This run uses the IHP SG13G2 PDK with a modified .lib file. The gates' delay, capacitance and power values were changed, so the results differ from those of the original IHP SG13G2. The other PDK files (.lef, .gds, wire RC) are unchanged.

<file path="config.mk">
export PLATFORM = ihp-sg13g2
export DESIGN_NAME = regfile_wr_arbiter
export DESIGN_NICKNAME = d
export VERILOG_FILES = /design/src/rtl/regfile_wr_arbiter_pkg.sv /design/src/rtl/regfile_wr_arbiter_dec.sv /design/src/rtl/regfile_wr_arbiter.sv
export SDC_FILE = /design/constraint.sdc
export NUM_CORES = 1
export LEC_CHECK = 0
export BUFFER_PORTS_ARGS = -buffer_cell sg13g2_buf_2
export CAP_MARGIN = 10
export CORE_ASPECT_RATIO = 1.25
export CORE_MARGIN = 17
export CORE_UTILIZATION = 45
export CTS_BUF_LIST = sg13g2_buf_8
export CTS_CLUSTER_DIAMETER = 50
export CTS_CLUSTER_SIZE = 6
export DETAILED_ROUTE_END_ITERATION = 12
export LIB_FILES = /design/modified/sg13g2_stdcell_typ_1p20V_25C.lib
export PLACE_DENSITY = 0.79
export SLEW_MARGIN = 0
export SYNTH_ARGS = -nofsm -noshare
export SYNTH_HDL_FRONTEND = slang
export SYNTH_SLANG_ARGS = --single-unit
</file>
<file path="constraint.sdc">
create_clock -name clk -period 1.2 [get_ports clk]
set_input_delay 0.24 -clock clk [delete_from_list [all_inputs] [get_ports clk]]
set_output_delay 0.24 -clock clk [all_outputs]
set_load 0.02 [all_outputs]
</file>
<file path="src/rtl/regfile_wr_arbiter_pkg.sv">
// Shared constants and types for the register-file write-port arbiter.
package regfile_pkg;

  localparam int unsigned NUM_REGS       = 32;
  localparam logic [4:0]  REG_XZR        = 5'd31;
  localparam int unsigned DEFAULT_DATA_W = 64;

  typedef enum logic {
    NORMAL = 1'b0,
    DRAIN  = 1'b1
  } wr_state_t;

endpackage

</file>
<file path="src/rtl/regfile_wr_arbiter_dec.sv">
// Combinational 5-to-32 one-hot decoder with enable; registered by the arbiter.
module wr_onehot_dec
  import regfile_pkg::*;
(
  input  logic                en,
  input  logic [4:0]          idx,
  output logic [NUM_REGS-1:0] onehot
);

  always_comb begin
    onehot = '0;
    if (en) onehot[idx] = 1'b1;
  end

endmodule

</file>
<file path="src/rtl/regfile_wr_arbiter.sv">
// Arbitrates the single register-file write port between pipeline writeback (A)
// and the multi-cycle return path (B); keeps a busy scoreboard and a starvation stall.
module regfile_wr_arbiter
  import regfile_pkg::*;
#(
  parameter int unsigned DATA_W       = DEFAULT_DATA_W,
  parameter int unsigned STARVE_LIMIT = 4
) (
  input  logic                clk,
  input  logic                reset_n,
  input  logic                a_valid,
  input  logic [4:0]          a_reg,
  input  logic [DATA_W-1:0]   a_data,
  input  logic                b_valid,
  output logic                b_ready,
  input  logic [4:0]          b_reg,
  input  logic [DATA_W-1:0]   b_data,
  input  logic                rsv_valid,
  input  logic [4:0]          rsv_reg,
  output logic                wr_en,
  output logic [4:0]          wr_reg,
  output logic [DATA_W-1:0]   wr_data,
  output logic [NUM_REGS-1:0] rf_we,
  output logic [NUM_REGS-1:0] busy,
  output logic                stall_pipe,
  output logic                proto_err
);

  logic                acc_b;
  logic                b_waiting;
  logic                launch_vld;
  logic                launch_en;
  logic [4:0]          launch_reg;
  logic [DATA_W-1:0]   launch_data;
  logic [NUM_REGS-1:0] dec_onehot;
  logic [NUM_REGS-1:0] busy_next;
  logic [3:0]          starve_cnt;
  logic [3:0]          cnt_inc;
  wr_state_t           state;

  assign b_ready   = !a_valid;
  assign acc_b     = b_valid && !a_valid;
  assign b_waiting = b_valid && a_valid;

  always_comb begin
    launch_vld  = 1'b0;
    launch_reg  = '0;
    launch_data = '0;
    if (a_valid) begin
      launch_vld  = 1'b1;
      launch_reg  = a_reg;
      launch_data = a_data;
    end else if (b_valid) begin
      launch_vld  = 1'b1;
      launch_reg  = b_reg;
      launch_data = b_data;
    end
    // XZR writes are accepted but never strobe the register file
    launch_en = launch_vld && (launch_reg != REG_XZR);
  end

  wr_onehot_dec u_dec (
    .en     (launch_en),
    .idx    (launch_reg),
    .onehot (dec_onehot)
  );

  // Clear from B acceptance first, so a same-cycle reservation wins
  always_comb begin
    busy_next = busy;
    if (acc_b) busy_next[b_reg] = 1'b0;
    if (rsv_valid && (rsv_reg != REG_XZR)) busy_next[rsv_reg] = 1'b1;
  end

  assign cnt_inc = (starve_cnt == 4'hF) ? 4'hF : starve_cnt + 4'd1;

  always_ff @(posedge clk or negedge reset_n) begin
    if (!reset_n) begin
      wr_en   <= 1'b0;
      wr_reg  <= '0;
      wr_data <= '0;
      rf_we   <= '0;
      busy    <= '0;
    end else begin
      wr_en <= launch_en;
      rf_we <= dec_onehot;
      busy  <= busy_next;
      if (launch_vld) begin
        wr_reg  <= launch_reg;
        wr_data <= launch_data;
      end
    end
  end

  always_ff @(posedge clk or negedge reset_n) begin
    if (!reset_n) begin
      starve_cnt <= '0;
      state      <= NORMAL;
      stall_pipe <= 1'b0;
      proto_err  <= 1'b0;
    end else begin
      starve_cnt <= b_waiting ? cnt_inc : 4'd0;
      case (state)
        NORMAL: begin
          if (b_waiting && (cnt_inc == 4'(STARVE_LIMIT))) begin
            state      <= DRAIN;
            stall_pipe <= 1'b1;
          end
        end
        DRAIN: begin
          if (a_valid) proto_err <= 1'b1;
          if (acc_b || !b_valid) begin
            state      <= NORMAL;
            stall_pipe <= 1'b0;
          end
        end
        default: begin
          state      <= NORMAL;
          stall_pipe <= 1'b0;
        end
      endcase
    end
  end

endmodule

</file>
<file path="ihp-sg13g2_excerpts/config.mk">
# Some lines of ihp-sg13g2/config.mk
# The design's config.mk overrides what is set with ?=.
export DONT_USE_CELLS += \
sg13g2_lgcp_1 \
sg13g2_sighold \
sg13g2_slgcp_1 \
sg13g2_dfrbp_2
export CORE_MARGIN ?= 17.5
export PLACE_DENSITY ?= 0.65
export MIN_ROUTING_LAYER    ?= Metal2
export MAX_ROUTING_LAYER    ?= Metal5
</file>
<file path="ihp-sg13g2_excerpts/tech.lef">
# Some lines of ihp-sg13g2/lef/sg13g2_tech.lef
LAYER Metal2
  TYPE ROUTING ;
  DIRECTION VERTICAL ;
  PITCH 0.48 ;
  WIDTH 0.20 ;
END Metal2
LAYER Metal3
  TYPE ROUTING ;
  DIRECTION HORIZONTAL ;
  PITCH 0.42 ;
  WIDTH 0.20 ;
END Metal3
LAYER Metal4
  TYPE ROUTING ;
  DIRECTION VERTICAL ;
  PITCH 0.48 ;
  WIDTH 0.20 ;
END Metal4
LAYER Metal5
  TYPE ROUTING ;
  DIRECTION HORIZONTAL ;
  PITCH 0.42 ;
  WIDTH 0.20 ;
END Metal5
# Some lines of ihp-sg13g2/lef/sg13g2_stdcell.lef
SITE CoreSite
  CLASS CORE ;
  SIZE 0.48 BY 3.78 ;
END CoreSite
</file>
<file path="ihp-sg13g2_excerpts/setRC.tcl">
# Some lines of ihp-sg13g2/setRC.tcl
# Resistance in kohm and capacitance in pF, per um of wire. Final timing uses extracted values instead.
set_layer_rc -layer Metal2 -resistance 2.53519E-03 -capacitance 1.69121E-04
set_layer_rc -layer Metal3 -resistance 1.54329E-03 -capacitance 1.82832E-04
set_layer_rc -layer Metal4 -resistance 6.31424E-04 -capacitance 1.66454E-04
set_layer_rc -layer Metal5 -resistance 6.84051E-04 -capacitance 8.57431E-05
set_wire_rc -signal -resistance 2.07259E-03 -capacitance 1.73072E-04
set_wire_rc -clock -resistance 2.48603E-03 -capacitance 1.44812E-04
</file>
<file path="ihp-sg13g2_excerpts/modified/cells.lib">
/* Modified .lib (not the original IHP SG13G2 values) */
/* Excerpt of the modified library that the flow read. Cells: for some kinds of gate, the type with
   the most total area after synthesis of the first run. It also covers part of the worst setup path
   after layout of the first run. Delay tables are given for some arcs of that path, cut to the rows
   and columns near its slews and loads. The other tables are samples, cut to their first index
   points. Other cells, attributes and tables are omitted. */
/* /design/modified/sg13g2_stdcell_typ_1p20V_25C.lib (modified) */
library (sg13g2_stdcell_typ_1p20V_25C) {
  delay_model : table_lookup;
  capacitive_load_unit (1,pf);
  leakage_power_unit : "1pW";
  time_unit : "1ns";
  voltage_unit : "1V";
  input_threshold_pct_fall : 50;
  input_threshold_pct_rise : 50;
  nom_voltage : 1.2;
  output_threshold_pct_fall : 50;
  output_threshold_pct_rise : 50;
  slew_lower_threshold_pct_fall : 20;
  slew_lower_threshold_pct_rise : 20;
  slew_upper_threshold_pct_fall : 80;
  slew_upper_threshold_pct_rise : 80;
  power_lut_template (POWER_7x7ds1) {
    variable_1 : input_transition_time;
    variable_2 : total_output_net_capacitance;
  }
  lu_table_template (TIMING_DELAY_7x7ds1) {
    variable_1 : input_net_transition;
    variable_2 : total_output_net_capacitance;
  }
  power_lut_template (passive_POWER_7x1ds1) {
    variable_1 : input_transition_time;
  }
  cell (sg13g2_a21oi_1) {
    area : 9.072;
    cell_leakage_power : 122.49;
    pin (Y) {
      direction : "output";
      function : "!((A1*A2)+B1)";
      timing () {
        related_pin : "A1";
        timing_sense : negative_unate;
        timing_type : combinational;
        cell_rise (TIMING_DELAY_7x7ds1) {
          index_1 ("0.0186, 0.0966, 0.174");
          index_2 ("0.001, 0.0234, 0.039");
          values ( \
            "0.0853766, 0.325239, 0.4891", \
            "0.132219, 0.384315, 0.548947", \
            "0.157861, 0.433983, 0.600709" \
          );
        }
      }
    }
    pin (A1) {
      direction : "input";
      capacitance : 0.00265225;
      rise_capacitance : 0.00262761;
      fall_capacitance : 0.00267689;
    }
    pin (A2) {
      direction : "input";
      capacitance : 0.00268355;
      rise_capacitance : 0.00272432;
      fall_capacitance : 0.00264278;
    }
    pin (B1) {
      direction : "input";
      capacitance : 0.0025329;
      rise_capacitance : 0.00259494;
      fall_capacitance : 0.00247086;
    }
  }
  cell (sg13g2_and2_1) {
    area : 9.072;
    cell_leakage_power : 262.835;
    pin (X) {
      direction : "output";
      function : "(A*B)";
      timing () {
        related_pin : "A";
        timing_sense : positive_unate;
        timing_type : combinational;
        cell_rise (TIMING_DELAY_7x7ds1) {
          index_1 ("0.0186, 0.0966, 0.174");
          index_2 ("0.001, 0.0234");
          values ( \
            "0.0921535, 0.187764", \
            "0.136897, 0.233861", \
            "0.166259, 0.264371" \
          );
        }
      }
    }
    pin (A) {
      direction : "input";
      capacitance : 0.00231373;
      rise_capacitance : 0.00231538;
      fall_capacitance : 0.00231207;
    }
    pin (B) {
      direction : "input";
      capacitance : 0.00230787;
      rise_capacitance : 0.00235644;
      fall_capacitance : 0.00225929;
    }
  }
  cell (sg13g2_buf_1) {
    area : 7.2576;
    cell_leakage_power : 251.523;
    pin (X) {
      direction : "output";
      function : "A";
      timing () {
        related_pin : "A";
        timing_sense : positive_unate;
        timing_type : combinational;
        cell_rise (TIMING_DELAY_7x7ds1) {
          index_1 ("0.0186, 0.0966, 0.174");
          index_2 ("0.001, 0.0234");
          values ( \
            "0.0646112, 0.14991", \
            "0.107867, 0.193996", \
            "0.134924, 0.222013" \
          );
        }
      }
    }
    pin (A) {
      direction : "input";
      capacitance : 0.00262553;
      rise_capacitance : 0.00265957;
      fall_capacitance : 0.0025915;
    }
  }
  cell (sg13g2_buf_2) {
    area : 9.072;
    pin (X) {
      direction : "output";
      function : "A";
      timing () {
        related_pin : "A";
        timing_sense : positive_unate;
        timing_type : combinational;
        cell_rise (TIMING_DELAY_7x7ds1) {
          index_1 ("0.0186, 0.0966");
          index_2 ("0.001, 0.0468, 0.078");
          values ( \
            "0.0728888, 0.164063, 0.220957", \
            "0.121561, 0.21414, 0.270972" \
          );
        }
        cell_fall (TIMING_DELAY_7x7ds1) {
          index_1 ("0.0186, 0.0966");
          index_2 ("0.001, 0.0468");
          values ( \
            "0.079362, 0.159338", \
            "0.126527, 0.208194" \
          );
        }
      }
    }
    pin (A) {
      direction : "input";
      capacitance : 0.00303834;
      rise_capacitance : 0.00308908;
      fall_capacitance : 0.0029876;
    }
  }
  cell (sg13g2_dfrbpq_1) {
    area : 48.9888;
    cell_leakage_power : 556.462;
    pin (Q) {
      direction : "output";
      function : "IQ";
      timing () {
        related_pin : "CLK";
        timing_sense : non_unate;
        timing_type : rising_edge;
        cell_rise (TIMING_DELAY_7x7ds1) {
          index_1 ("0.0186, 0.0966, 0.174");
          index_2 ("0.001, 0.0234");
          values ( \
            "0.167254, 0.237065", \
            "0.207455, 0.277881", \
            "0.234921, 0.305218" \
          );
        }
      }
    }
    pin (CLK) {
      direction : "input";
      capacitance : 0.00254811;
      rise_capacitance : 0.0027318;
      fall_capacitance : 0.00233379;
      internal_power () {
        rise_power (passive_POWER_7x1ds1) {
          index_1 ("0.0186, 0.0966, 0.174");
          values ( \
            "0.0101631, 0.00980766, 0.00983195" \
          );
        }
      }
    }
    pin (D) {
      direction : "input";
      capacitance : 0.00130605;
      rise_capacitance : 0.00129677;
      fall_capacitance : 0.00131534;
    }
    pin (RESET_B) {
      direction : "input";
      capacitance : 0.00467973;
      rise_capacitance : 0.00468886;
      fall_capacitance : 0.00467211;
    }
    ff (IQ,IQN) {
      clear : "RESET_B'";
      clocked_on : "CLK";
      next_state : "D";
    }
  }
  cell (sg13g2_inv_1) {
    area : 5.4432;
    cell_leakage_power : 139.237;
    pin (Y) {
      direction : "output";
      function : "!(A)";
      timing () {
        related_pin : "A";
        timing_sense : negative_unate;
        timing_type : combinational;
        cell_rise (TIMING_DELAY_7x7ds1) {
          index_1 ("0.0186, 0.0966");
          index_2 ("0.001, 0.0234, 0.039");
          values ( \
            "0.0312583, 0.129043, 0.194768", \
            "0.0605468, 0.193616, 0.26196" \
          );
        }
      }
    }
    pin (A) {
      direction : "input";
      capacitance : 0.00306817;
      rise_capacitance : 0.00312354;
      fall_capacitance : 0.00301281;
    }
  }
  cell (sg13g2_nand2_1) {
    area : 7.2576;
    cell_leakage_power : 103.182;
    pin (Y) {
      direction : "output";
      function : "!(A*B)";
      timing () {
        related_pin : "A";
        timing_sense : negative_unate;
        timing_type : combinational;
        cell_rise (TIMING_DELAY_7x7ds1) {
          index_1 ("0.0186, 0.0966, 0.174");
          index_2 ("0.001, 0.0234, 0.039");
          values ( \
            "0.029079, 0.111181, 0.166523", \
            "0.0559432, 0.165777, 0.223092", \
            "0.0693495, 0.209034, 0.273196" \
          );
        }
      }
    }
    pin (A) {
      direction : "input";
      capacitance : 0.00314566;
      rise_capacitance : 0.00319113;
      fall_capacitance : 0.0031002;
    }
    pin (B) {
      direction : "input";
      capacitance : 0.00324615;
      rise_capacitance : 0.00337467;
      fall_capacitance : 0.00311762;
    }
  }
  cell (sg13g2_nor2b_1) {
    area : 9.072;
    cell_leakage_power : 231.859;
    pin (Y) {
      direction : "output";
      function : "!(A+!B_N)";
      timing () {
        related_pin : "A";
        timing_sense : negative_unate;
        timing_type : combinational;
        cell_rise (TIMING_DELAY_7x7ds1) {
          index_1 ("0.0186, 0.0966");
          index_2 ("0.001, 0.0234, 0.039");
          values ( \
            "0.0455654, 0.216834, 0.33315", \
            "0.0751478, 0.262334, 0.378799" \
          );
        }
      }
      internal_power () {
        related_pin : "B_N";
        rise_power (POWER_7x7ds1) {
          index_1 ("0.0186, 0.0966, 0.174");
          index_2 ("0.001, 0.0234");
          values ( \
            "0.00257585, 0.00267459", \
            "0.00251703, 0.00264342", \
            "0.00249734, 0.00261343" \
          );
        }
      }
    }
    pin (A) {
      direction : "input";
      capacitance : 0.00292348;
      rise_capacitance : 0.00299738;
      fall_capacitance : 0.00284958;
    }
    pin (B_N) {
      direction : "input";
      capacitance : 0.00226593;
      rise_capacitance : 0.00229613;
      fall_capacitance : 0.00223574;
    }
  }
  cell (sg13g2_o21ai_1) {
    area : 9.072;
    cell_leakage_power : 149.435;
    pin (Y) {
      direction : "output";
      function : "!((A1+A2)*B1)";
      timing () {
        related_pin : "A1";
        timing_sense : negative_unate;
        timing_type : combinational;
        cell_rise (TIMING_DELAY_7x7ds1) {
          index_1 ("0.0186, 0.0966, 0.174");
          index_2 ("0.001, 0.0234, 0.039");
          values ( \
            "0.104941, 0.351094, 0.519645", \
            "0.149697, 0.40197, 0.570965", \
            "0.178798, 0.445511, 0.615124" \
          );
        }
      }
      internal_power () {
        related_pin : "B1";
        rise_power (POWER_7x7ds1) {
          index_1 ("0.0186, 0.0966");
          index_2 ("0.001, 0.0234, 0.039");
          values ( \
            "0.00105295, 0.00137225, 0.00136751", \
            "0.00095759, 0.0012255, 0.00124973" \
          );
        }
      }
    }
    pin (A1) {
      direction : "input";
      capacitance : 0.00286582;
      rise_capacitance : 0.00294455;
      fall_capacitance : 0.00278708;
    }
    pin (A2) {
      direction : "input";
      capacitance : 0.00283951;
      rise_capacitance : 0.00299841;
      fall_capacitance : 0.00268061;
    }
    pin (B1) {
      direction : "input";
      capacitance : 0.00272819;
      rise_capacitance : 0.00280468;
      fall_capacitance : 0.00265169;
    }
  }
  cell (sg13g2_or2_1) {
    area : 9.072;
    cell_leakage_power : 178.087;
    pin (X) {
      direction : "output";
      function : "(A+B)";
      timing () {
        related_pin : "A";
        timing_sense : positive_unate;
        timing_type : combinational;
        cell_rise (TIMING_DELAY_7x7ds1) {
          index_1 ("0.0186, 0.0966");
          index_2 ("0.001, 0.0234");
          values ( \
            "0.0755314, 0.163937", \
            "0.125331, 0.214438" \
          );
        }
      }
    }
    pin (A) {
      direction : "input";
      capacitance : 0.00234531;
      rise_capacitance : 0.00233634;
      fall_capacitance : 0.00235428;
    }
    pin (B) {
      direction : "input";
      capacitance : 0.00218226;
      rise_capacitance : 0.00223151;
      fall_capacitance : 0.00213301;
    }
  }
  cell (sg13g2_tielo) {
    area : 7.2576;
    cell_leakage_power : 124.952;
    pin (L_LO) {
      direction : "output";
      function : "0";
    }
  }
}
</file>
The following results are with the modified .lib, not the original.
==> After elaboration in Yosys (flattened, before gate mapping) <==
Index checks and enable logic that the tools add are counted.
{ "classes": {"mux": 23, "magnitude_cmp": 6, "reduce_logical": 13, "n_bitwise": 4, "n_addsub": 1, "eq_ne": 6} }
{ "ops": {"columns": ["op", "count"], "rows": [
  ["$mux 64", 2],
  ["$mux 32", 3],
  ["$and 32x32->32", 1],
  ["$not 32->32", 1],
  ["$or 32x32->32", 1],
  ["$lt 5x6->1 const B", 3],
  ["$demux 1 s5", 3],
  ["$ge 5x1->1 const B", 3],
  ["$mux 5", 2],
  ["$ne 5x5->1 const B", 2],
  ["$mux 1", 9],
  ["$logic_and 1x1->1", 8],
  ["$mux 4", 2],
  ["$add 4x1->4 const B", 1],
  ["$eq 4x3->1 const B", 1],
  ["$eq 4x4->1 const B", 1],
  ["$pmux 1 s2", 2],
  ["$reduce_and 2->1", 2],
  ["$logic_not 1->1", 2],
  ["$ne 2x1->1 const B", 1],
  ["$ne 2x2->1 const B", 1],
  ["$logic_or 1x1->1", 1],
  ["$not 1->1", 1]
]} }
{ "totals": {"reg_bits": 141, "input_bits": 148, "wordCells": 62} }

==> Longest topological paths before layout <==
Gate-level depths: netlist of the first run.
{ "depth": {"ltp_word": 9, "depth_mapped": 8, "mapped_depth_nobuf": 4} }

==> By module <==
A second synthesis of the first run with hierarchy kept.
{ "hier_totals": {"hier_cells": 628, "hier_area_um2": 11341.8} }
{ "modules_own_cells": {"columns": ["module", "n_inst", "area_each_um2", "cells_per_inst"], "rows": [
  ["regfile_wr_arbiter", 1, 10812.0, 581],
  ["wr_onehot_dec", 1, 529.8, 47]
]} }

==> Least setup slack after synthesis of the first run <==
Ideal clock, no wire load.
{ "synth_path": {"kind": "input to register", "start": "input b_valid", "end": "register rf_we[3]", "arrival_ps": 1150, "slack_ps": -94, "path_buffers": 4, "path_stages": 8, "required_time_ps": 1056, "cell_sequence": "buf_4 -> nor2b_2 -> buf_8 -> nand3_1 -> buf_4 -> and2_1 -> buf_2 -> nor2_1"} }
{ "synth_between": {"elab_chain_cells": 7} }
{ "synth_rtl": {"columns": ["element", "line", "source"], "rows": [
  ["start: declaration", "regfile_wr_arbiter.sv:14", "input logic b_valid,"],
  ["$mux 5", "regfile_wr_arbiter.sv:53", "end else if (b_valid) begin"],
  ["$mux 5", "regfile_wr_arbiter.sv:49", "if (a_valid) begin"],
  ["$lt 5x6->1 (not written as such) or $ge 5x1->1 (tied branches)", "regfile_wr_arbiter_dec.sv:12", "if (en) onehot[idx] = 1'b1;"],
  ["$logic_and 1x1->1 (not written as such)", "regfile_wr_arbiter_dec.sv:12", null],
  ["$mux 1 (not written as such)", "regfile_wr_arbiter_dec.sv:12", null],
  ["$demux 1 s5", "regfile_wr_arbiter_dec.sv:12", null],
  ["$mux 32 (*)", "regfile_wr_arbiter_dec.sv:12", null],
  ["net dec_onehot[3]", "regfile_wr_arbiter.sv:35", "logic [NUM_REGS-1:0] dec_onehot;"],
  ["end signal: assignment", "regfile_wr_arbiter.sv:86", "rf_we <= dec_onehot;"],
  ["end: declaration", "regfile_wr_arbiter.sv:23", "output logic [NUM_REGS-1:0] rf_we,"]
]} }
The timed path passes the listed nets; every way through them passes the cells marked *.
A chain may end at the register's enable or synchronous reset.

==> Worst setup path after layout of the first run <==
{ "layout_path": {"start": "input a_valid", "end": "output b_ready"} }
{ "layout_between": {"elab_chain_cells": 1} }
{ "layout_rtl": {"columns": ["element", "line", "source"], "rows": [
  ["start: declaration", "regfile_wr_arbiter.sv:11", "input logic a_valid,"],
  ["$logic_not 1->1", "regfile_wr_arbiter.sv:41", "assign b_ready = !a_valid;"],
  ["end: declaration", "regfile_wr_arbiter.sv:15", "output logic b_ready,"]
]} }
Every way passes these cells.

==> Cells and area after synthesis of the first run, for the excerpt's cell types <==
{ "synth_cell_usage": {"columns": ["lib_cell", "count", "total_area_um2"], "rows": [
  ["dfrbpq_1", 140, 6858.4],
  ["o21ai_1", 135, 1224.7],
  ["nor2b_1", 74, 671.3],
  ["a21oi_1", 72, 653.2],
  ["nand2_1", 87, 631.4],
  ["buf_1", 24, 174.2],
  ["buf_2", 15, 136.1],
  ["and2_1", 5, 45.4],
  ["or2_1", 4, 36.3],
  ["inv_1", 6, 32.7],
  ["tielo", 1, 7.3],
  ["other types (14)", 92, 888.9],
  ["total", 655, 11359.8]
]} }

==> Worst setup path after layout of the first run, arc by arc <==
Loads are pin plus wire capacitance. Wire resistance can move a delay away from a plain table lookup.
{ "layout_launch": {"kind": "input to output", "input_arrival_ns": 0.2400} }
{ "layout_path_arcs": {"columns": ["lib_cell", "pins", "edge_in_out", "wire_delay_in_ns", "input_transition_ns", "fanout", "load_pF", "cell_delay_ns", "t_out_ns"], "rows": [
  ["buf_2", "A -> X", "fall -> fall", 0.0002, 0.0004, 5, 0.0227, 0.1059, 0.3461],
  ["buf_2", "A -> X", "fall -> fall", 0.0002, 0.0598, 5, 0.0186, 0.1352, 0.4816],
  ["inv_1", "A -> Y", "fall -> rise", 0.0001, 0.0534, 2, 0.0097, 0.0885, 0.5701],
  ["buf_1", "A -> X", "rise -> rise", 0.0000, 0.0788, 1, 0.0112, 0.1368, 0.7070],
  ["buf_2", "A -> X", "rise -> rise", 0.0003, 0.0714, 1, 0.0245, 0.1528, 0.8601]
]} }
{ "layout_path_end": {"arrival_ns": 0.8605, "required_time_ns": 0.9600, "slack_ns": 0.0995} }

The following results are with the modified .lib, not the original.
==> out/metrics.cfg, run 1 <==
[finish]
final_cell_mix = 311 x buf_2, 140 x dfrbpq_1, 135 x o21ai_1
nFillCells = 1210
final_cell_count_no_fill = 1074
top_register = wr_data
nets = 1212
largestRegisters = wr_data x64, busy x32, rf_we x31
drive_above_1_share_pct = 36.7
largest_register_ffs = 64
diodes = 0
postLayoutCoreUtil_pct = 64.9
finalInstanceArea_um2 = 16000
syn_to_final_growth_pct = 40.7
final_common_cell = buf_2

[synth]
synth-seq-area-share_pct = 60.4
netlist_area_um2 = 11400
netlist_instances = 655
ys_ff_latch = 140
synth_top_cell_area_share_pct = 60.4
netlist-cell-type-count = 25
syn_area_per_cell_um2 = 17.3
yosys.area.top_type = dfrbpq_1
yosys_warnings = 1
synth_fp_nets = 803
netlist_top_cells_area = dfrbpq_1 60%, o21ai_1 11%, nor2b_1 5.9%, a21oi_1 5.7%, nand2_1 5.6%
dominantRegCellSynth = dfrbpq_1

[drt]
detail_route.wl_per_cell_um = 27.7
routed_wirelength_um = 29800
drt-initial-drc-count = 384
dr_wl_metal4_um = 906
drt-metal2-wl_um = 16400
metal3_length_um = 12500
drcViolationCount = 0
vias_per_cell = 5.64
antenna_left = 0
vias = 6058
firstDrtPassIters = 4

[grt]
grt_max_degree = 17
grt_pass1_wl_um = 43400
gr-usage-all-layers_pct = 10.4
antenna_found_initial = 0
grt_pass1_vias = 5967
grt_overflow = 0

[critical_path]
crit_family = buffers and inverters
critical_path_class = in2out
arrival_ns = 0.86
cp.required_ns = 0.96
slowest_delay_ns = 0.15
rr_startpoint = starve_cnt[0]
path_cells = buf_2 -> buf_2 -> inv_1 -> buf_1 -> buf_2
path_max_fanout = 5
ff2ff_setup_slack_ns = 0.17
reg2reg_to = stall_pipe
crit_path_end_kind = output port
slowest_stage = buf_2
ff2ff_path_depth = 4
crit_buf_inv = 5
critPathMostFrequentCell = buf_2
start_kind = primary input

[cts]
clkSlewWorstSetupHoldPaths_ns = 0.03
clockRootBuffer = buf_8
clock_latency_ns = 0.41
cts_resized = 0
clkSinkCount = 140
htree_levels = 5
postCtsSetupBuffers = 0
cts.path.max_buffers = 3
cts_made_buffers = 49
cts_tree = built
cts_hold_buf = 0

[power]
power_uw = 11100
power_leakage_uw = 1.34
ir_worst_vdd_uv = 18100
p_per_area_nw_per_um2 = 693

[placed_design]
placed_cell_area_um2 = 14800
dp_cells = 1013
port_buffers = 283
globalplace.congestion = 0.570
hpwlAfterDp_um = 24100
place_ws_ns = -0.353

[floorplan]
core-area_um2 = 24600
io_pins = 285
initial_utilization_pct = 46.1
die-area_um2 = 37300
rows = 46
dieWidth_um = 176
die_h_um = 212
tap_cells = 0

[min_path]
hp-start = a_data[31]
whs_path_depth = 3
hold_path_end = wr_data[31]
hold_class = in2reg

[sta]
period_minus_slack_ns = 1.10
slew_headroom_pct = 87.5
drv_slew = 0
hold_violations = 0
drv_fanout = 1
rsz0062_at_grt = false
finalCritPeriodShare_pct = 91.7
skew_ns = 0.00127
setup_violations = 0
max_freq_mhz = 909
worst_pin_slew_ns = 0.314
fin_ws_ns = 0.0995

[job]
cap_violations = 0

[outcome]
violations = max-fanout violations
status = complete, but fails checks

[logic make-up (layout without fill, tap and decap cells)]
| logic type | count (synthesis) | in the layout | synth area share, % |
|---|---|---|---|
| AND/OR/NAND/NOR | 247 | 247 | 18.1 |
| AO/OA/AOI/OAI | 213 | 213 | 17.2 |
| flip-flops | 140 | 140 | 60.4 |
| buffers and inverters | 54 | 473 | 4.25 |
| other | 1 | 1 | 0.0639 |
[where the power goes]
group / total, uW / switching (uW) / internal [uW]
sequential: 6450 / 163 / 6280
clock: 3310 / 1550 / 1750
combinational: 1320 / 891 / 430
total: 11100 / 2610 / 8460
[worst max path at each step]
stage                       start           to  slack (ns)  depth (start not counted)
after CTS                 a_valid  wr_data[45]        0.08                          8
after global routing      a_valid      b_ready        0.04                          5
after floorplan           b_valid     rf_we[0]       -0.08                          7
after detailed placement  a_valid  wr_data[45]       -0.35                          8
final                     a_valid      b_ready         0.1                          5
after global placement    b_valid     busy[26]       -0.23                          6
[worst min-delay path: cells and delay by family]
kind                   cells  cell delay [ns]
AO/OA/AOI/OAI              1             0.06
buffers and inverters      1             0.07
AND/OR/NAND/NOR            1             0.05
[through the flow]
step / hold WS (ns) / TNS (ns)
after floorplan: 0.320 / -1.04
after global placement: 0.345 / -15.96
after detailed placement: 0.332 / -24.30
after CTS: 0.0233 / 0
after global routing: 0.00996 / 0
final: 0.0363 / 0
[Yosys cell counts (3+ instances only)]
| library cell | instances |
|---|---|
| buf_4 | 8 |
| a21oi_1 | 72 |
| nor2b_1 | 74 |
| nand2_1 | 87 |
| or2_1 | 4 |
| o21ai_1 | 135 |
| nand3_1 | 11 |
| and2_1 | 5 |
| nor2_1 | 39 |
| dfrbpq_1 | 140 |
| nor3_1 | 4 |
| inv_1 | 6 |
| buf_2 | 15 |
| a22oi_1 | 3 |
| nand3b_1 | 9 |
| buf_1 | 24 |
| nand2b_1 | 10 |
[area by class of cell]
type	count	area [um^2]	area share (%)
flip-flops and latches	140	6860	42.9
multi-input cells	460	4040	25.3
repair buffers	406	3820	23.9
clock buffers	49	1160	7.23
clock inverters	12	65.3	0.409
inverters	6	32.7	0.204
tie cells	1	7.26	0.0454
[routing by layer]
| metal | track usage (%) | vias up | share of wire [%] |
|---|---|---|---|
| Metal3 | 15.5 | 137 | 42 |
| Metal5 | 0 | - | 0 |
| Metal1 | - | 3149 | - |
| Metal4 | 0.0961 | 0 | 3.0 |
| Metal2 | 27.2 | 2772 | 55 |
No activity file was read; power rests on OpenSTA's default activity.
==> inputs of run 2 (changes only) <==
--- a/config.mk
+++ b/config.mk
@@ -5,17 +5,17 @@
 export SDC_FILE = /design/constraint.sdc
 export NUM_CORES = 1
 export LEC_CHECK = 0
-export BUFFER_PORTS_ARGS = -buffer_cell sg13g2_buf_2
 export CAP_MARGIN = 10
 export CORE_ASPECT_RATIO = 1.25
 export CORE_MARGIN = 17
-export CORE_UTILIZATION = 45
+export CORE_UTILIZATION = 55
 export CTS_BUF_LIST = sg13g2_buf_8
 export CTS_CLUSTER_DIAMETER = 50
 export CTS_CLUSTER_SIZE = 6
 export DETAILED_ROUTE_END_ITERATION = 12
+export DONT_BUFFER_PORTS = 1
 export LIB_FILES = /design/modified/sg13g2_stdcell_typ_1p20V_25C.lib
-export PLACE_DENSITY = 0.79
+export PLACE_DENSITY = 0.77
 export SLEW_MARGIN = 0
 export SYNTH_ARGS = -nofsm -noshare
 export SYNTH_HDL_FRONTEND = slang
The following results are with the modified .lib, not the original.
==> out/metrics.cfg, run 2 (synthesis gave the netlist of run 1 again) <==
[placed_design]
place_ws_ns = -0.195  ; was -0.353 ns
globalplace.congestion = 0.560  ; was 0.570
port_buffers = 0  ; was 283
hpwlAfterDp_um = 18200  ; was 24100 um
placed_cell_area_um2 = 11100  ; was 14800 um^2

[drt]
dr.max_layer_used = Metal5  ; was Metal4
drt-metal2-wl_um = 14800  ; was 16400 um
detail_route.wl_per_cell_um = 36.6  ; was 27.7 um
routed_wirelength_um = 27800  ; was 29800 um
antenna_left = 0  ; unchanged
metal3_length_um = 11500  ; was 12500 um
vias = 5436  ; was 6058
dr_wl_metal4_um = 1490  ; was 906 um
vias_per_cell = 7.15  ; was 5.64
drcViolationCount = 0  ; unchanged
drt-initial-drc-count = 346  ; was 384
firstDrtPassIters = 4  ; unchanged

[grt]
grt_max_degree = 150  ; was 17
grt_pass1_vias = 5017  ; was 5967
gr-usage-all-layers_pct = 11.6  ; was 10.4%
grt_overflow = 0  ; unchanged
antenna_found_initial = 0  ; unchanged
grt_pass1_wl_um = 41000  ; was 43400 um

[cts]
clkSlewWorstSetupHoldPaths_ns = 0.03  ; about the same
cts.path.max_buffers = 3  ; unchanged
clockRootBuffer = buf_8  ; unchanged
clock_latency_ns = 0.42  ; was 0.41 ns
cts_tree = built  ; unchanged
clkSinkCount = 140  ; unchanged
cts_made_buffers = 49  ; unchanged
htree_levels = 5  ; unchanged

[critical_path]
critical_path_class = in2async  ; was in2out
path_max_fanout = 119  ; was 5
crit_path_end_kind = asynchronous set/reset pin  ; was output port
arrival_ns = 1.30  ; was 0.86 ns
cp.required_ns = 1.42  ; was 0.96 ns
start_kind = primary input  ; unchanged

[sta]
slew_headroom_pct = 87.8  ; was 87.5%
drv_slew = 0  ; unchanged
fin_ws_ns = 0.122  ; was 0.0995 ns
hold_violations = 32  ; was 0
holdWs_ns = -0.0718  ; was 0.0363 ns
finalCritPeriodShare_pct = 89.9  ; was 91.7%
drv_fanout = 1  ; unchanged
setup_violations = 0  ; unchanged
max_freq_mhz = 927  ; was 909 MHz
period_minus_slack_ns = 1.08  ; was 1.10 ns
worst_pin_slew_ns = 0.307  ; was 0.314 ns
skew_ns = 0.00748  ; was 0.00127 ns
rsz0062_at_grt = true  ; was false

[finish]
nets = 898  ; was 1212
top_register = wr_data  ; unchanged
register_area_um2 = 6860  ; unchanged
multi_input_area_um2 = 4050  ; was 4040 um^2
finalInstanceArea_um2 = 13500  ; was 16000 um^2
nFillCells = 922  ; was 1210
largest_register_ffs = 64  ; unchanged
diodes = 0  ; unchanged
largestRegisters = wr_data x64, busy x32, rf_we x31  ; unchanged
final_common_cell = dfrbpq_1  ; was buf_2
syn_to_final_growth_pct = 19.1  ; was 40.7%
drive_above_1_share_pct = 9.34  ; was 36.7%
final_cell_mix = 140 x dfrbpq_1, 135 x o21ai_1, 86 x nand2_1  ; was 311 x buf_2, 140 x dfrbpq_1, 135 x o21ai_1
postLayoutCoreUtil_pct = 66.5  ; was 64.9%

[floorplan]
rows = 42  ; was 46
tap_cells = 0  ; unchanged
initial_utilization_pct = 55.8  ; was 46.1%
io_pins = 285  ; unchanged
die_h_um = 195  ; was 212 um
die-area_um2 = 31600  ; was 37300 um^2
dieWidth_um = 163  ; was 176 um
core-area_um2 = 20300  ; was 24600 um^2

[power]
p_per_area_nw_per_um2 = 785  ; was 693 nW/um^2
power_leakage_uw = 1.05  ; was 1.34 uW
ir_worst_vdd_uv = 8140  ; was 18100 uV
power_uw = 10600  ; was 11100 uW

[min_path]
hold_class = in2async  ; was in2reg

[outcome]
status = complete, but fails checks  ; unchanged
violations = negative hold slack, max-fanout violations  ; was max-fanout violations

[job]
cap_violations = 0  ; unchanged

## run 2: layer usage
metal | global-route usage [%] | vias up
Metal5 | 0.0339 | -
Metal4 | 0.449 | 13
Metal3 | 16.2 | 267
Metal2 | 31.3 | 2646
Metal1 | - | 2510
## run 2: path summary, 6_finish.rpt
| check | from | endpoint | slack, ns | depth (start not counted) |
|---|---|---|---|---|
| min in group clk | a_valid | wr_data[0] | -0.05 | 1 |
| worst max register to register | wr_data[4] | wr_data[4] | 0.14 | 3 |
| worst min-delay path | reset_n | busy[11] | -0.07 | 0 |
| max in group clk | wr_data[4] | wr_data[4] | 0.14 | 3 |
| worst max-delay path | reset_n | rf_we[10] | 0.12 | 3 |
| worst min register to register | state | stall_pipe | 0.37 | 1 |
## run 2: layout make-up
cell class,instances,area share [%]
Sequential cell,140,50.7
Clock buffer,49,8.54
Inverter,6,0.241
Tie cell,1,0.0536
Clock inverter,12,0.483
Multi-Input combinational cell,460,29.9
Timing Repair Buffer,92,10.1
## run 2: power by group
part | internal, uW | switching (uW) | total, uW
Sequential | 6290 | 520 | 6810
Clock | 1750 | 1520 | 3280
Combinational | 240 | 303 | 543
Total | 8280 | 2350 | 10600
## run 2: per-stage QoR
step / setup TNS (ns) / instances / hold slack, ns
global placement: -4.14 / 622 / 0.336
CTS: 0 / 753 / -0.0580
global route: -0.301 / 760 / -0.102
finish: 0 / 760 / -0.0718
floorplan: -1.04 / 655 / 0.320
detailed placement: -7.62 / 622 / 0.362
## run 2: what timing repair did
item,CTS,global route
hold buffers,70,1
hold endpoints to repair,92,52
endpoints found under the setup margin,0,31
gates resized for setup,0,3
setup buffers,0,3
## run 2: critical path, stage by stage
cell	delay, ns
dlygate4sd3_1	0.48
buf_1	0.25
buf_1	0.33
==> inputs of run 3 (changes only) <==
--- a/config.mk
+++ b/config.mk
@@ -6,16 +6,18 @@
 export NUM_CORES = 1
 export LEC_CHECK = 0
 export CAP_MARGIN = 10
+export CELL_PAD_IN_SITES_DETAIL_PLACEMENT = 0
+export CELL_PAD_IN_SITES_GLOBAL_PLACEMENT = 1
 export CORE_ASPECT_RATIO = 1.25
 export CORE_MARGIN = 17
-export CORE_UTILIZATION = 55
+export CORE_UTILIZATION = 44
 export CTS_BUF_LIST = sg13g2_buf_8
-export CTS_CLUSTER_DIAMETER = 50
+export CTS_CLUSTER_DIAMETER = 30
 export CTS_CLUSTER_SIZE = 6
 export DETAILED_ROUTE_END_ITERATION = 12
 export DONT_BUFFER_PORTS = 1
 export LIB_FILES = /design/modified/sg13g2_stdcell_typ_1p20V_25C.lib
-export PLACE_DENSITY = 0.77
+export PLACE_DENSITY = 0.8
 export SLEW_MARGIN = 0
 export SYNTH_ARGS = -nofsm -noshare
 export SYNTH_HDL_FRONTEND = slang
==> constraint.sdc (replaced) <==
create_clock -name clk -period 0.9 [get_ports clk]
set_input_delay 0.18 -clock clk [delete_from_list [all_inputs] [get_ports clk]]
set_output_delay 0.18 -clock clk [all_outputs]
set_load 0.02 [all_outputs]
The following results are with the modified .lib, not the original.
==> out/metrics.cfg, run 3 (synthesis gave the netlist of run 1 again) <==
[outcome]
status = complete, but fails checks  ; unchanged
violations = negative hold slack, max-fanout violations, negative setup slack  ; was negative hold slack, max-fanout violations

[finish]
largestRegisters = wr_data x64, busy x32, rf_we x31  ; unchanged
final_cell_mix = 136 x dfrbpq_2, 135 x o21ai_1, 122 x buf_8  ; was 140 x dfrbpq_1, 135 x o21ai_1, 86 x nand2_1
final_cell_count_no_fill = 880  ; was 760
diodes = 0  ; unchanged
final_common_cell = dfrbpq_2  ; was dfrbpq_1
drive_above_1_share_pct = 35.2  ; was 9.34%
top_register = wr_data  ; unchanged
postLayoutCoreUtil_pct = 63.7  ; was 66.5%
syn_to_final_growth_pct = 42.4  ; was 19.1%
largest_register_ffs = 64  ; unchanged
nets = 1018  ; was 898

[cts]
cts.path.max_buffers = 3  ; unchanged
cts_made_buffers = 49  ; unchanged
clkSinkCount = 140  ; unchanged
htree_levels = 5  ; unchanged
cts_tree = built  ; unchanged
clockRootBuffer = buf_8  ; unchanged
clkSlewWorstSetupHoldPaths_ns = 0.03  ; about the same
clock_latency_ns = 0.42  ; about the same

[drt]
vias_per_cell = 6.46  ; was 7.15
firstDrtPassIters = 5  ; was 4
detail_route.wl_per_cell_um = 35.3  ; was 36.6 um
antenna_left = 0  ; unchanged
vias = 5686  ; was 5436
drt-initial-drc-count = 444  ; was 346
drcViolationCount = 0  ; unchanged
routed_wirelength_um = 31100  ; was 27800 um

[placed_design]
dp_cells = 702  ; was 622
globalplace.congestion = 0.564  ; was 0.560
port_buffers = 0  ; unchanged
place_ws_ns = -0.413  ; was -0.195 ns
hpwlAfterDp_um = 19400  ; was 18200 um

[grt]
grt_max_degree = 143  ; was 150
grt_overflow = 0  ; unchanged
grt_pass1_vias = 5623  ; was 5017
use_metal2_pct = 27.9  ; was 31.3%
antenna_found_initial = 0  ; unchanged
grt_pass1_wl_um = 45100  ; was 41000 um
gr-usage-all-layers_pct = 10.7  ; was 11.6%
grt_busiest_layer = Metal2  ; unchanged
grt_use_metal3_pct = 15.6  ; was 16.2%
use_metal4_pct = 0.460  ; was 0.449%

[floorplan]
core-area_um2 = 25400  ; was 20300 um^2
rows = 47  ; was 42
tap_cells = 0  ; unchanged
initial_utilization_pct = 44.7  ; was 55.8%
io_pins = 285  ; unchanged
dieWidth_um = 178  ; was 163 um
die-area_um2 = 38000  ; was 31600 um^2
die_h_um = 214  ; was 195 um

[min_path]
hold_class = in2async  ; unchanged

[critical_path]
arrival_ns = 1.19  ; was 1.30 ns
cp.required_ns = 1.13  ; was 1.42 ns
start_kind = flop  ; was primary input
crit_path_end_kind = flop  ; was asynchronous set/reset pin
path_max_fanout = 2  ; was 119
critical_path_class = reg2reg  ; was in2async

[sta]
hold_violations = 88  ; was 32
drv_fanout = 1  ; unchanged
period_minus_slack_ns = 0.963
skew_ns = 0.000498  ; was 0.00748 ns
slew_headroom_pct = 87.9  ; was 87.8%
holdWs_ns = -0.132  ; was -0.0718 ns
worst_pin_slew_ns = 0.304  ; was 0.307 ns
drv_slew = 0  ; unchanged
max_freq_mhz = 1040
setup_violations = 79  ; was 0
finalCritPeriodShare_pct = 107
rsz0062_at_grt = true  ; unchanged
fin_ws_ns = -0.0626  ; was 0.122 ns

[power]
p_per_area_nw_per_um2 = 925  ; was 785 nW/um^2
power_leakage_uw = 1.54  ; was 1.05 uW
ir_worst_vdd_uv = 19800  ; was 8140 uV

[job]
cap_violations = 0  ; unchanged

run 3: cell count changes in the layout (fill, tap and decap cells not counted), moves of 4 or more:
cell	previous run	this run
dfrbpq_1	140	4
dfrbpq_2	0	136
buf_8	50	122
dlygate4sd3_1	71	98
buf_1	14	30
nor2_1	32	24
nor2_2	7	15
a21oi_1	72	65
a21oi_2	2	9
buf_2	1	8
nor2b_1	74	70
nor2b_2	1	5
run 3: timing repair:
action	in CTS	in global routing
setup endpoints to repair	107	215
hold endpoints to repair	206	102
pin swaps	3	13
hold buffers	96	2
resized for setup	253	55
setup buffers	9	10
run 3: through the flow:
| step | cell area (um^2) | TNS, ns | total power, uW |
|---|---|---|---|
| floorplan | 11700 | -22.75 | 9530 |
| global placement | 11700 | -20.49 | 9750 |
| detailed placement | 11700 | -23.19 | 9790 |
| CTS | 15900 | -2.91 | 14900 |
| global route | 16200 | -12.92 | 15500 |
| finish | 16200 | -1.31 | 15000 |
run 3: area by class of cell:
class / count / area (um^2)
clock buffers: 49 / 1160
clock inverters: 12 / 65.3
fillers: 1121 / 9230
inverters: 6 / 34.5
multi-input cells: 460 / 4160
flip-flops and latches: 140 / 7110
tie cells: 1 / 7.26
repair buffers: 212 / 3660
run 3: worst paths after layout:
kind | slack (ns) | from | end | depth (start not counted)
worst max-delay path | -0.06 | wr_data[0] | wr_data[0] | 3
worst min-delay path | -0.13 | reset_n | busy[21] | 0
worst max register to register | -0.06 | wr_data[0] | wr_data[0] | 3
worst min register to register | 0.34 | state | stall_pipe | 1
max in group asynchronous | 0.81 | reset_n | wr_reg[2] | 0
min in group clk | -0.08 | a_valid | wr_reg[0] | 1
run 3: worst max-delay path: stages (launching register included):
cell      delay [ns]
dfrbpq_2        0.21
nor2b_1         0.18
a21oi_2         0.12
o21ai_1         0.26
run 3: metal layers:
| metal | vias up | wire length [um] |
|---|---|---|
| Metal4 | 4 | 1700 |
| Metal1 | 2746 | - |
| Metal5 | - | 51 |
| Metal2 | 2719 | 16400 |
| Metal3 | 217 | 12900 |
run 3: where the power goes:
group	internal, uW	switching [uW]	total [uW]
Clock	2330	2080	4420
Combinational	718	747	1470
Sequential	8550	533	9080
Total	11600	3360	15000
